--- src/rtl/tdpu_dot_accum_pkg.sv ---
// Shared types for the ternary dot-product accumulator.
// weight_t: 2-bit ternary weight code. W_ZERO, W_POS and W_NEG are legal codes.
// The remaining code, 2'b11, is illegal and the datapath treats it as zero.
package tdpu_dot_accum_pkg;

  typedef logic [1:0] weight_t;

  localparam weight_t W_ZERO = 2'b00;
  localparam weight_t W_POS  = 2'b01;
  localparam weight_t W_NEG  = 2'b10;

endpackage

--- src/rtl/tdpu_dot_accum_if.sv ---
// Bus bundle for tdpu_dot_accum: weight-bank write port, input beat
// channel (i_valid/o_ready) and result channel (o_valid/i_ready).
// Modports: slave (the engine) and master (the driver of beats and weights).
interface tdpu_dot_accum_if #(
  parameter int unsigned LEN         = 32,
  parameter int unsigned DATA_WIDTH  = 8,
  parameter int unsigned ACC_WIDTH   = 32,
  parameter int unsigned WBANK_DEPTH = 8
);
  import tdpu_dot_accum_pkg::*;

  localparam int unsigned AW = $clog2(WBANK_DEPTH);

  logic                                i_wr_weight_en;
  logic [AW-1:0]                       i_wr_weight_addr;
  weight_t [LEN-1:0]                   i_wr_weight;
  logic                                i_valid;
  logic                                o_ready;
  logic [LEN-1:0][DATA_WIDTH-1:0]      i_data;
  logic [AW-1:0]                       i_row;
  logic                                i_last;
  logic                                o_valid;
  logic                                i_ready;
  logic signed [ACC_WIDTH-1:0]         o_result;
  logic                                o_sat;

  modport slave (
    input  i_wr_weight_en, i_wr_weight_addr, i_wr_weight,
    input  i_valid, i_data, i_row, i_last, i_ready,
    output o_ready, o_valid, o_result, o_sat
  );

  modport master (
    output i_wr_weight_en, i_wr_weight_addr, i_wr_weight,
    output i_valid, i_data, i_row, i_last, i_ready,
    input  o_ready, o_valid, o_result, o_sat
  );

endinterface

--- src/rtl/tdpu_dot_accum.sv ---
// Ternary-weight dot-product engine with multi-beat accumulation.
// Each accepted beat multiplies i_data by one row of a local ternary weight
// bank, reduces the products through a registered adder tree, and adds the
// result into a saturating accumulator. The group total is presented on
// o_result/o_sat when the beat flagged i_last reaches the accumulator.
// Ports:
//   clk   - clock
//   rst_n - synchronous active-low reset
//   bus   - tdpu_dot_accum_if.slave, carrying:
//           - the weight write port;
//           - the beat input channel (i_valid/o_ready);
//           - the result channel (o_valid/i_ready).
// Macro TDPU_DOT_ACCUM_RELU_EN applies a ReLU to the final result.
// o_sat and the intermediate accumulation are not affected by it.
module tdpu_dot_accum
  import tdpu_dot_accum_pkg::*;
#(
  parameter int unsigned LEN         = 32,
  parameter int unsigned DATA_WIDTH  = 8,
  parameter int unsigned ACC_WIDTH   = 32,
  parameter int unsigned WBANK_DEPTH = 8
) (
  input  logic               clk,
  input  logic               rst_n,
  tdpu_dot_accum_if.slave    bus
);

  localparam int unsigned TD   = $clog2(LEN);
  localparam int unsigned PW   = DATA_WIDTH + 1;
  localparam int unsigned TW   = DATA_WIDTH + 1 + TD;
  localparam int unsigned SW   = ACC_WIDTH + 1;
  localparam int unsigned HALF = LEN / 2;

  logic                        stall;
  logic                        accept;
  weight_t [LEN-1:0]           bank [WBANK_DEPTH];
  weight_t [LEN-1:0]           rd_row;
  logic signed [PW-1:0]        prod_c [LEN];
  logic signed [PW-1:0]        prod_q [LEN];
  logic                        p_valid_q;
  logic                        p_last_q;
  logic signed [TW-1:0]        tree_q [TD][HALF];
  logic [TD-1:0]               t_valid_q;
  logic [TD-1:0]               t_last_q;
  logic signed [ACC_WIDTH-1:0] acc_q;
  logic                        gsat_q;
  logic signed [SW-1:0]        sum_c;
  logic                        ovf_c;
  logic signed [ACC_WIDTH-1:0] clamp_c;
  logic signed [ACC_WIDTH-1:0] res_c;

  // A held result freezes the whole pipeline.
  assign stall       = bus.o_valid && !bus.i_ready;
  assign bus.o_ready = !stall;
  assign accept      = bus.i_valid && !stall;

  // Weight bank. The write port is independent of stall.
  always_ff @(posedge clk) begin
    if (!rst_n) begin
      for (int unsigned r = 0; r < WBANK_DEPTH; r++) bank[r] <= {LEN{W_ZERO}};
    end else if (bus.i_wr_weight_en) begin
      bank[bus.i_wr_weight_addr] <= bus.i_wr_weight;
    end
  end

  // The read sees the pre-write contents: a same-cycle write applies to later beats.
  assign rd_row = bank[bus.i_row];

  // Ternary multiply. One extra bit keeps the negation of the most negative value exact.
  always_comb begin
    for (int unsigned e = 0; e < LEN; e++) begin
      prod_c[e] = '0;
      case (rd_row[e])
        W_POS:   prod_c[e] = PW'($signed(bus.i_data[e]));
        W_NEG:   prod_c[e] = -PW'($signed(bus.i_data[e]));
        default: prod_c[e] = '0;
      endcase
    end
  end

  // Product stage.
  always_ff @(posedge clk) begin
    if (!rst_n) begin
      p_valid_q <= 1'b0;
      p_last_q  <= 1'b0;
    end else if (!stall) begin
      p_valid_q <= accept;
      p_last_q  <= bus.i_last;
    end
  end

  always_ff @(posedge clk) begin
    if (accept) prod_q <= prod_c;
  end

  // Adder tree.
  // Each level is held in a TW-wide slot but carries only its nominal level width.
  // Slots past a level's node count are tied to zero.
  for (genvar n = 0; n < TD; n++) begin : g_lvl
    localparam int unsigned LW = DATA_WIDTH + 2 + n;
    for (genvar k = 0; k < HALF; k++) begin : g_node
      if (k < (LEN >> (n + 1))) begin : g_sum
        if (n == 0) begin : g_leaf
          always_ff @(posedge clk) begin
            if (!stall) tree_q[0][k] <= TW'(LW'(prod_q[2*k]) + LW'(prod_q[2*k+1]));
          end
        end else begin : g_inner
          always_ff @(posedge clk) begin
            if (!stall) tree_q[n][k] <= TW'(LW'(tree_q[n-1][2*k] + tree_q[n-1][2*k+1]));
          end
        end
      end else begin : g_pad
        always_ff @(posedge clk) begin
          tree_q[n][k] <= '0;
        end
      end
    end
  end

  // Valid and last bits travel alongside the tree levels.
  always_ff @(posedge clk) begin
    if (!rst_n) begin
      t_valid_q <= '0;
      t_last_q  <= '0;
    end else if (!stall) begin
      t_valid_q[0] <= p_valid_q;
      t_last_q[0]  <= p_last_q;
      for (int unsigned i = 1; i < TD; i++) begin
        t_valid_q[i] <= t_valid_q[i-1];
        t_last_q[i]  <= t_last_q[i-1];
      end
    end
  end

  // Saturating add. Overflow shows up as disagreeing top two bits of the widened sum.
  always_comb begin
    sum_c   = SW'(acc_q) + SW'(tree_q[TD-1][0]);
    ovf_c   = sum_c[ACC_WIDTH] ^ sum_c[ACC_WIDTH-1];
    clamp_c = sum_c[ACC_WIDTH-1:0];
    if (ovf_c) clamp_c = {sum_c[ACC_WIDTH], {(ACC_WIDTH-1){~sum_c[ACC_WIDTH]}}};
    res_c   = clamp_c;
`ifdef TDPU_DOT_ACCUM_RELU_EN
    if (clamp_c[ACC_WIDTH-1]) res_c = '0;
`endif
  end

  // Accumulator and output register.
  always_ff @(posedge clk) begin
    if (!rst_n) begin
      acc_q        <= '0;
      gsat_q       <= 1'b0;
      bus.o_valid  <= 1'b0;
      bus.o_result <= '0;
      bus.o_sat    <= 1'b0;
    end else if (!stall) begin
      if (t_valid_q[TD-1] && t_last_q[TD-1]) begin
        bus.o_result <= res_c;
        bus.o_sat    <= gsat_q | ovf_c;
        bus.o_valid  <= 1'b1;
        acc_q        <= '0;
        gsat_q       <= 1'b0;
      end else begin
        bus.o_valid <= 1'b0;
        if (t_valid_q[TD-1]) begin
          acc_q  <= clamp_c;
          gsat_q <= gsat_q | ovf_c;
        end
      end
    end
  end

endmodule
--- src/flat_wrapper.sv ---
// flat-port wrapper written by rule: the top's interface ports become plain ports
module tdpu_dot_accum_flat import tdpu_dot_accum_pkg::*;
#(
  parameter int unsigned LEN         = 32,
  parameter int unsigned DATA_WIDTH  = 8,
  parameter int unsigned ACC_WIDTH   = 32,
  parameter int unsigned WBANK_DEPTH = 8
)
  (clk, rst_n, bus_i_wr_weight_en, bus_i_wr_weight_addr, bus_i_wr_weight, bus_i_valid, bus_i_data, bus_i_row, bus_i_last, bus_i_ready, bus_o_ready, bus_o_valid, bus_o_result, bus_o_sat);
  tdpu_dot_accum_if #(.LEN(LEN), .DATA_WIDTH(DATA_WIDTH), .ACC_WIDTH(ACC_WIDTH), .WBANK_DEPTH(WBANK_DEPTH)) bus_i ();
  input  logic clk;
  input  logic rst_n;
  input wire logic [$bits(bus_i.i_wr_weight_en)-1:0] bus_i_wr_weight_en;
  input wire logic [$bits(bus_i.i_wr_weight_addr)-1:0] bus_i_wr_weight_addr;
  input wire logic [$bits(bus_i.i_wr_weight)-1:0] bus_i_wr_weight;
  input wire logic [$bits(bus_i.i_valid)-1:0] bus_i_valid;
  input wire logic [$bits(bus_i.i_data)-1:0] bus_i_data;
  input wire logic [$bits(bus_i.i_row)-1:0] bus_i_row;
  input wire logic [$bits(bus_i.i_last)-1:0] bus_i_last;
  input wire logic [$bits(bus_i.i_ready)-1:0] bus_i_ready;
  output wire logic [$bits(bus_i.o_ready)-1:0] bus_o_ready;
  output wire logic [$bits(bus_i.o_valid)-1:0] bus_o_valid;
  output wire logic [$bits(bus_i.o_result)-1:0] bus_o_result;
  output wire logic [$bits(bus_i.o_sat)-1:0] bus_o_sat;
  assign bus_i.i_wr_weight_en = bus_i_wr_weight_en;
  assign bus_i.i_wr_weight_addr = bus_i_wr_weight_addr;
  assign bus_i.i_wr_weight = bus_i_wr_weight;
  assign bus_i.i_valid = bus_i_valid;
  assign bus_i.i_data = bus_i_data;
  assign bus_i.i_row = bus_i_row;
  assign bus_i.i_last = bus_i_last;
  assign bus_i.i_ready = bus_i_ready;
  assign bus_o_ready = bus_i.o_ready;
  assign bus_o_valid = bus_i.o_valid;
  assign bus_o_result = bus_i.o_result;
  assign bus_o_sat = bus_i.o_sat;
  tdpu_dot_accum #(.LEN(LEN), .DATA_WIDTH(DATA_WIDTH), .ACC_WIDTH(ACC_WIDTH), .WBANK_DEPTH(WBANK_DEPTH)) u_core (.clk(clk), .rst_n(rst_n), .bus(bus_i));
endmodule
--- config.mk ---
export PLATFORM = ihp-sg13g2
export DESIGN_NAME = tdpu_dot_accum_flat
export DESIGN_NICKNAME = d
export VERILOG_FILES = /design/src/rtl/tdpu_dot_accum_pkg.sv /design/src/rtl/tdpu_dot_accum_if.sv /design/src/rtl/tdpu_dot_accum.sv /design/src/flat_wrapper.sv
export SDC_FILE = /design/constraint.sdc
export NUM_CORES = 2
export LEC_CHECK = 0
export BUFFER_PORTS_ARGS = -buffer_cell sg13g2_buf_2
export CAP_MARGIN = 5
export CELL_PAD_IN_SITES_DETAIL_PLACEMENT = 1
export CELL_PAD_IN_SITES_GLOBAL_PLACEMENT = 1
export CORE_MARGIN = 18
export CORE_UTILIZATION = 49
export DETAILED_ROUTE_END_ITERATION = 6
export PLACE_DENSITY = 0.84
export SKIP_LAST_GASP = 1
export SYNTH_ARGS = -nofsm -noshare
export SYNTH_HDL_FRONTEND = slang
export SYNTH_SLANG_ARGS = --single-unit
--- constraint.sdc ---
create_clock -name clk -period 2.25 [get_ports clk]
set_input_delay 0.45 -clock clk [delete_from_list [all_inputs] [get_ports clk]]
set_output_delay 0.45 -clock clk [all_outputs]
set_load 0.02 [all_outputs]
# Word level (Yosys, flattened, before mapping)
# Memory sizes are Yosys's and may differ from the RTL's.
# Index checks and enable logic that the tools add are counted.
[word_totals] reg_bits=367 mem_bits_rw=1632 inputBits=332 out_inout_bits=35 elab_cells=230 n_memories=2
[classes] n_addsub=64 eq_ne=64 mux=46 bitwise_logic=4 reduce_logical=9
[memory_table] memory="u_core.tree_q" depth=5 width=224 read_ports=5 rd_clocked_by_memory_dff=0 wr=5 line_no="tdpu_dot_accum.sv:42" source="logic signed [TW-1:0] tree_q [TD][HALF];"
[memory_table] memory="u_core.bank" depth=8 width=64 read_ports=1 rd_clocked_by_memory_dff=0 wr=8 line_no="tdpu_dot_accum.sv:36" source="weight_t [LEN-1:0] bank [WBANK_DEPTH];"
[op_table] operator="$pmux 9 s2" n=32
[op_table] operator="$neg 8->9" n=32
[op_table] operator="$add 9x9->10" n=16
[op_table] operator="$mux 32" n=3
[op_table] operator="$add 11x11->11" n=8
[op_table] operator="$eq 2x1->1 const B" n=32
[op_table] operator="$eq 2x2->1 const B" n=32
[op_table] operator="$mux 64" n=1
[op_table] operator="$reduce_or 64->1" n=1
[op_table] operator="$add 12x12->12" n=4
[op_table] operator="$add 32x14->33" n=1
[op_table] operator="$add 13x13->13" n=2
[op_table] operator="$add 14x14->14" n=1
[op_table] operator="$mux 1" n=9
[op_table] operator="$reduce_and 2->1" n=2
[op_table] operator="$logic_and 1x1->1" n=3
[op_table] operator="$mux 3" n=1
[op_table] operator="$logic_not 1->1" n=2
[op_table] operator="$not 1->1" n=2
[op_table] operator="$reduce_bool 2->1" n=1
[op_table] operator="$or 1x1->1" n=1
[op_table] operator="$xor 1x1->1" n=1

# Depth between registers and ports, before layout
# An unclocked memory read counts as a cell.
[logic_depth] ltp_word=6 mapped_depth=16

# Worst setup path before layout
# Ideal clock, no wire load.
[synth_timing] path_kind="input to register" startpoint="input port bus_i_row[2]" endpoint="register u_core.prod_q[109] in the netlist's numbering" t_arrival_ps=1910 required_time_ps=2122 path_slack_ps=212 cell_stages=9 path_buffers=4 cell_sequence="buf_2 > buf_2 > buf_1 > mux4_1 > mux2_1 > nor2_1 > buf_1 > a22oi_1 > o21ai_1"
[synth_via] elab_chain_len=3 word_cells_on_any_way=4 cone_classes="eq/ne (2); mux (1); memory (1)"
[synth_lines] item="from (decl)" line_no="flat_wrapper.sv:18" source="input wire logic [$bits(bus_i.i_row)-1:0] bus_i_row;"
[synth_lines] item="$mem_v2 8x64 (*)"
[synth_lines] item="$eq 2x2->1 or $eq 2x1->1 (tied branches)" line_no="tdpu_dot_accum.sv:73" source="case (rd_row[e])"
[synth_lines] item="$pmux 9 s2 (*)" line_no="tdpu_dot_accum.sv:73"
[synth_lines] item="to (signal assigned)" line_no="tdpu_dot_accum.sv:93" source="if (accept) prod_q <= prod_c;"
[synth_lines] item="to (decl)" line_no="tdpu_dot_accum.sv:39" source="logic signed [PW-1:0] prod_q [LEN];"
# Mark *: on every way between the ends. The rest lies on a longest branch, timed or not.
# A chain may end at the register's enable or synchronous reset.

# Worst setup path after layout
[layout_timing] startpoint="register u_core.acc_q[3]" endpoint="register, netlist name u_core.bus.o_result[3]"
[layout_via] elab_chain_len=3 word_cells_on_any_way=4 cone_classes="add/sub (1); mux (1); bitwise (2)"
[layout_lines] item="from (decl)" line_no="tdpu_dot_accum.sv:45" source="logic signed [ACC_WIDTH-1:0] acc_q;"
[layout_lines] item="from (signal assigned)" line_no="tdpu_dot_accum.sv:165" source="acc_q <= clamp_c;"
[layout_lines] item="$add 32x14->33 (*)" line_no="tdpu_dot_accum.sv:137" source="sum_c = SW'(acc_q) + SW'(tree_q[TD-1][0]);"
[layout_lines] item="$xor 1x1->1 or $not 1->1 (tied branches)" line_no="tdpu_dot_accum.sv:138, tdpu_dot_accum.sv:140"
[layout_lines] item="$mux 32 (*)" line_no="tdpu_dot_accum.sv:140" source="if (ovf_c) clamp_c = {sum_c[ACC_WIDTH], {(ACC_WIDTH-1){~sum_c[ACC_WIDTH]}}};"
# Marks and branches as above.

==> run_results.csv <==
group,metric,value,unit
sta,fin_skew,0.0156,ns
synth,synthesis.area,0.130,mm^2
cells_and_area,fill_cells,17700,
pwr,p_per_area,404,mW/mm^2
sta,rsz0062_at_grt,"yes",
cells_and_area,multiInputGateArea,0.0602,mm^2
sta,relSlewSlack,83.6,%
cells_and_area,area_delta_synth_final,14.8,%
pwr,internal_power,48.2,mW
worst_setup_path,crit_arrival,2.47,ns
pwr,p_clk_share,33.9,%
synth,synth_seq_cells,1215,
worst_setup_path,r2r_slack,0.1,ns
sta,worst_slew_pin_slew,0.410,ns
route,ant_nets,0,
min_path,hold_path.class,"in2reg",
route,route.metal3.wl,116000,um
floorplanning,fp.dieW,551,um
clock_tree,clk_pin_slew,0.02,ns
worst_setup_path,cp-end-kind,"flop",
global_routing,track_usage,12.2,%
clock_tree,cts-root-buf,"buf_16",
clock_tree,clockBufferDepth,4,
placement,place_area,0.140,mm^2
synth,synth.distinct_cells,39,
global_routing,antenna_found_initial,23,
route,drt_pass1_iterations,5,
floorplanning,rows,136,
worst_setup_path,crit_slowest_cell,"nand4_1",
route,routed_via_density,6.07,
clock_tree,cts_sinks,1215,
worst_setup_path,crit_path_frequent_cell,"o21ai_1",
clock_tree,clock_latency,0.43,ns
pwr,leakage,6990,nW
worst_setup_path,worstPathRequired,2.57,ns
run,cap_violations,0,
synth,synth_cells,8569,
floorplanning,dieHeight,551,um
synth,synth_seq_area_share,45.8,%
clock_tree,cts_tree,"done",
synth,synth_warnings,1,
pwr,pwr-share-comb,11.4,%
sta,holdWs,0.221,ns
floorplanning,die_area,0.304,mm^2
pwr,power.switching,12.1,mW
global_routing,grt_pass1_wl,448000,um
route,wire_per_inst,29.9,um
cells_and_area,nNetsFinal,10200,
worst_setup_path,crit_type,"reg2reg",
cells_and_area,drive_gt1_share,7.77,%
route,drc,0,
cells_and_area,final_area,0.149,mm^2
route,wl_metal4,11100,um
synth,avgSynthCellArea,15.2,um^2
global_routing,grt_max_degree,17,
route,metal2_length,168000,um
clock_tree,numCtsBuffers,201,
cells_and_area,register_area,0.0595,mm^2
sta,fmax,465,MHz
pwr,switching_share,20.1,%
sta,fin_crit_sh,95.6,%
placement,routabilityCongestion,0.511,
sta,maxSlewViolCount,0,
placement,dp_hpwl,234000,um
route,vias,60100,
sta,drv_fanout,1,
floorplanning,initial_core_util,49.2,%
worst_setup_path,cp_slowest_stage_delay,0.22,ns
sta,period_needed,2.15,ns
worst_setup_path,critPathLaunchType,"flop",
route,wirelength,296000,um
worst_setup_path,path_cells,"xnor2_1, nor4_2, o21ai_1, o21ai_1, a21o_2, nand4_1, nand3_1, buf_1, buf_2, a21oi_1, o21ai_1, and2_1",
worst_setup_path,crit_fanout,8,
floorplanning,coreArea,0.265,mm^2
status,outcome,"finished, violations left",
floorplanning,taps,0,
sta,setup_viol,0,
sta,finalHoldViolCount,0,
placement,port_buffers,366,
global_routing,grt_pass1_vias,61500,
clock_tree,h-tree-depth,5,
pwr,ir_worst_vdd,31.2,mV
status,violations,"fanout limit",
pwr,seq_power_share,54.7,%
route,drtIter0Drc,3533,
floorplanning,io-pin-count,367,
global_routing,grt_overflow,0,
power by group through the flow:
stage	logic, mW	clock network [mW]	registers, mW
floorplan	6.25	0	32.0
global placement	6.41	0	33.1
detailed placement	6.68	0	33.2
CTS	6.77	20.5	33.0
global route	7.56	21.4	33.1
finish	6.85	20.4	33.0
cell type report:
| type | count | area share, % |
|---|---|---|
| tie cells | 1215 | 5.91 |
| repair buffers | 1153 | 6.96 |
| multi-input cells | 5939 | 40.3 |
| flip-flops and latches | 1215 | 39.9 |
| clock inverters | 1 | 0.00365 |
| clock buffers | 209 | 6.35 |
| inverters | 165 | 0.602 |
| diodes | 2 | 0.00729 |
logic make-up (layout without fill, tap and decap cells):
kind of cell | after synthesis | count (layout) | share of synthesized area [%]
XOR/XNOR | 794 | 794 | 8.86
multiplexers | 182 | 182 | 4.51
AO/OA/AOI/OAI | 2142 | 2142 | 15.8
other | 1 | 1217 | 0.00558
AND/OR/NAND/NOR | 2821 | 2821 | 17.0
flip-flops | 1215 | 1215 | 45.8
buffers and inverters | 1414 | 1528 | 7.99
sequential cells by signal, indices dropped and copies added, names as in the netlist, 5 cells and up:
name,count
u_core.t_valid_q,5
u_core.bus.o_result,32
u_core.acc_q,32
u_core.prod_q,288
u_core.bank,512
u_core.t_last_q,5
u_core.tree_q,336
timing repair:
action                     in CTS  in global routing
setup buffers                   1                  9
hold buffers                    0                  0
setup endpoints to repair       5                 35
pin swaps                       1                  6
gates resized for setup         0                  3
synthesized netlist by cell type:
cell type / n / area, um^2
a21oi_2: 6 / 87.1
or2_1: 69 / 626
nand2b_1: 41 / 372
nand4_1: 16 / 174
xor2_1: 194 / 2820
a221oi_1: 71 / 1030
a21o_1: 67 / 851
nor4_1: 13 / 142
nand2b_2: 2 / 29.0
nor2_1: 411 / 2980
o21ai_1: 1324 / 12000
nand3_1: 136 / 1230
dfrbpq_1: 1215 / 59500
tiehi: 1 / 7.26
buf_4: 7 / 102
mux2_2: 2 / 39.9
nor4_2: 1 / 21.8
and2_1: 111 / 1010
buf_8: 13 / 307
xnor2_1: 600 / 8710
nand2_1: 1648 / 12000
a22oi_1: 277 / 3010
and3_1: 22 / 279
and2_2: 1 / 10.9
buf_16: 1 / 45.4
mux2_1: 52 / 943
or3_1: 8 / 102
nand3b_1: 15 / 191
or4_1: 4 / 58.1
nor3_1: 107 / 971
mux4_1: 128 / 4880
inv_1: 165 / 898
nor2b_1: 208 / 1890
and4_1: 5 / 72.6
nor3_2: 3 / 49.0
buf_1: 1156 / 8390
a21oi_1: 396 / 3590
a21o_2: 1 / 14.5
buf_2: 72 / 653
metal layers:
metal | share of wire, % | global-route usage (%)
Metal2 | 57 | 32.4
Metal3 | 39 | 17.4
Metal4 | 3.8 | 0.543
Metal5 | 0.069 | 0
worst paths after layout:
| path | to | depth (start not counted) | from |
|---|---|---|---|
| hold reg to reg | u_core.bank[1][36] | 2 | u_core.bank[1][36] |
| setup reg to reg | u_core.bus.o_result[3] | 12 | u_core.acc_q[3] |
| hold / removal | u_core.p_last_q | 3 | bus_i_last |
| setup / recovery | u_core.bus.o_result[3] | 12 | u_core.acc_q[3] |
worst max-delay path: cells and delay by family, from the launching register on:
family          cells  cell delay [ns]
simple gates        4             0.66
buf+inv             2             0.31
compound gates      5             0.69
xor+xnor            1             0.15
flops               1             0.21
layout by cell type, fill, tap and decap left out, types with 107 or more instances in the layout:
master and n:
nand2_1 1647, o21ai_1 1324, tiehi 1215, dfrbpq_1 1214, buf_1 611, xnor2_1 600
buf_2 459, nor2_1 411, a21oi_1 396, a22oi_1 277, buf_16 210, nor2b_1 208
xor2_1 194, inv_1 166, nand3_1 136, mux4_1 128, and2_1 111, nor3_1 107
per-stage QoR:
stage	cells	total power, mW	TNS (ns)	setup slack [ns]	utilization [%]
2_1_floorplan	9783	38.2	0	0.212	-
5_1_grt	9899	62.1	-0.0279	-0.0154	56.4
3_3_place_gp	9674	39.5	0	0.0861	52.8
4_1_cts	9888	60.3	0	0.0160	56.4
6_report	9899	60.3	0	0.0981	56.4
3_5_place_dp	9677	39.9	-0.0374	-0.0331	52.8
Note: power is estimated with default switching activity, not from simulation.
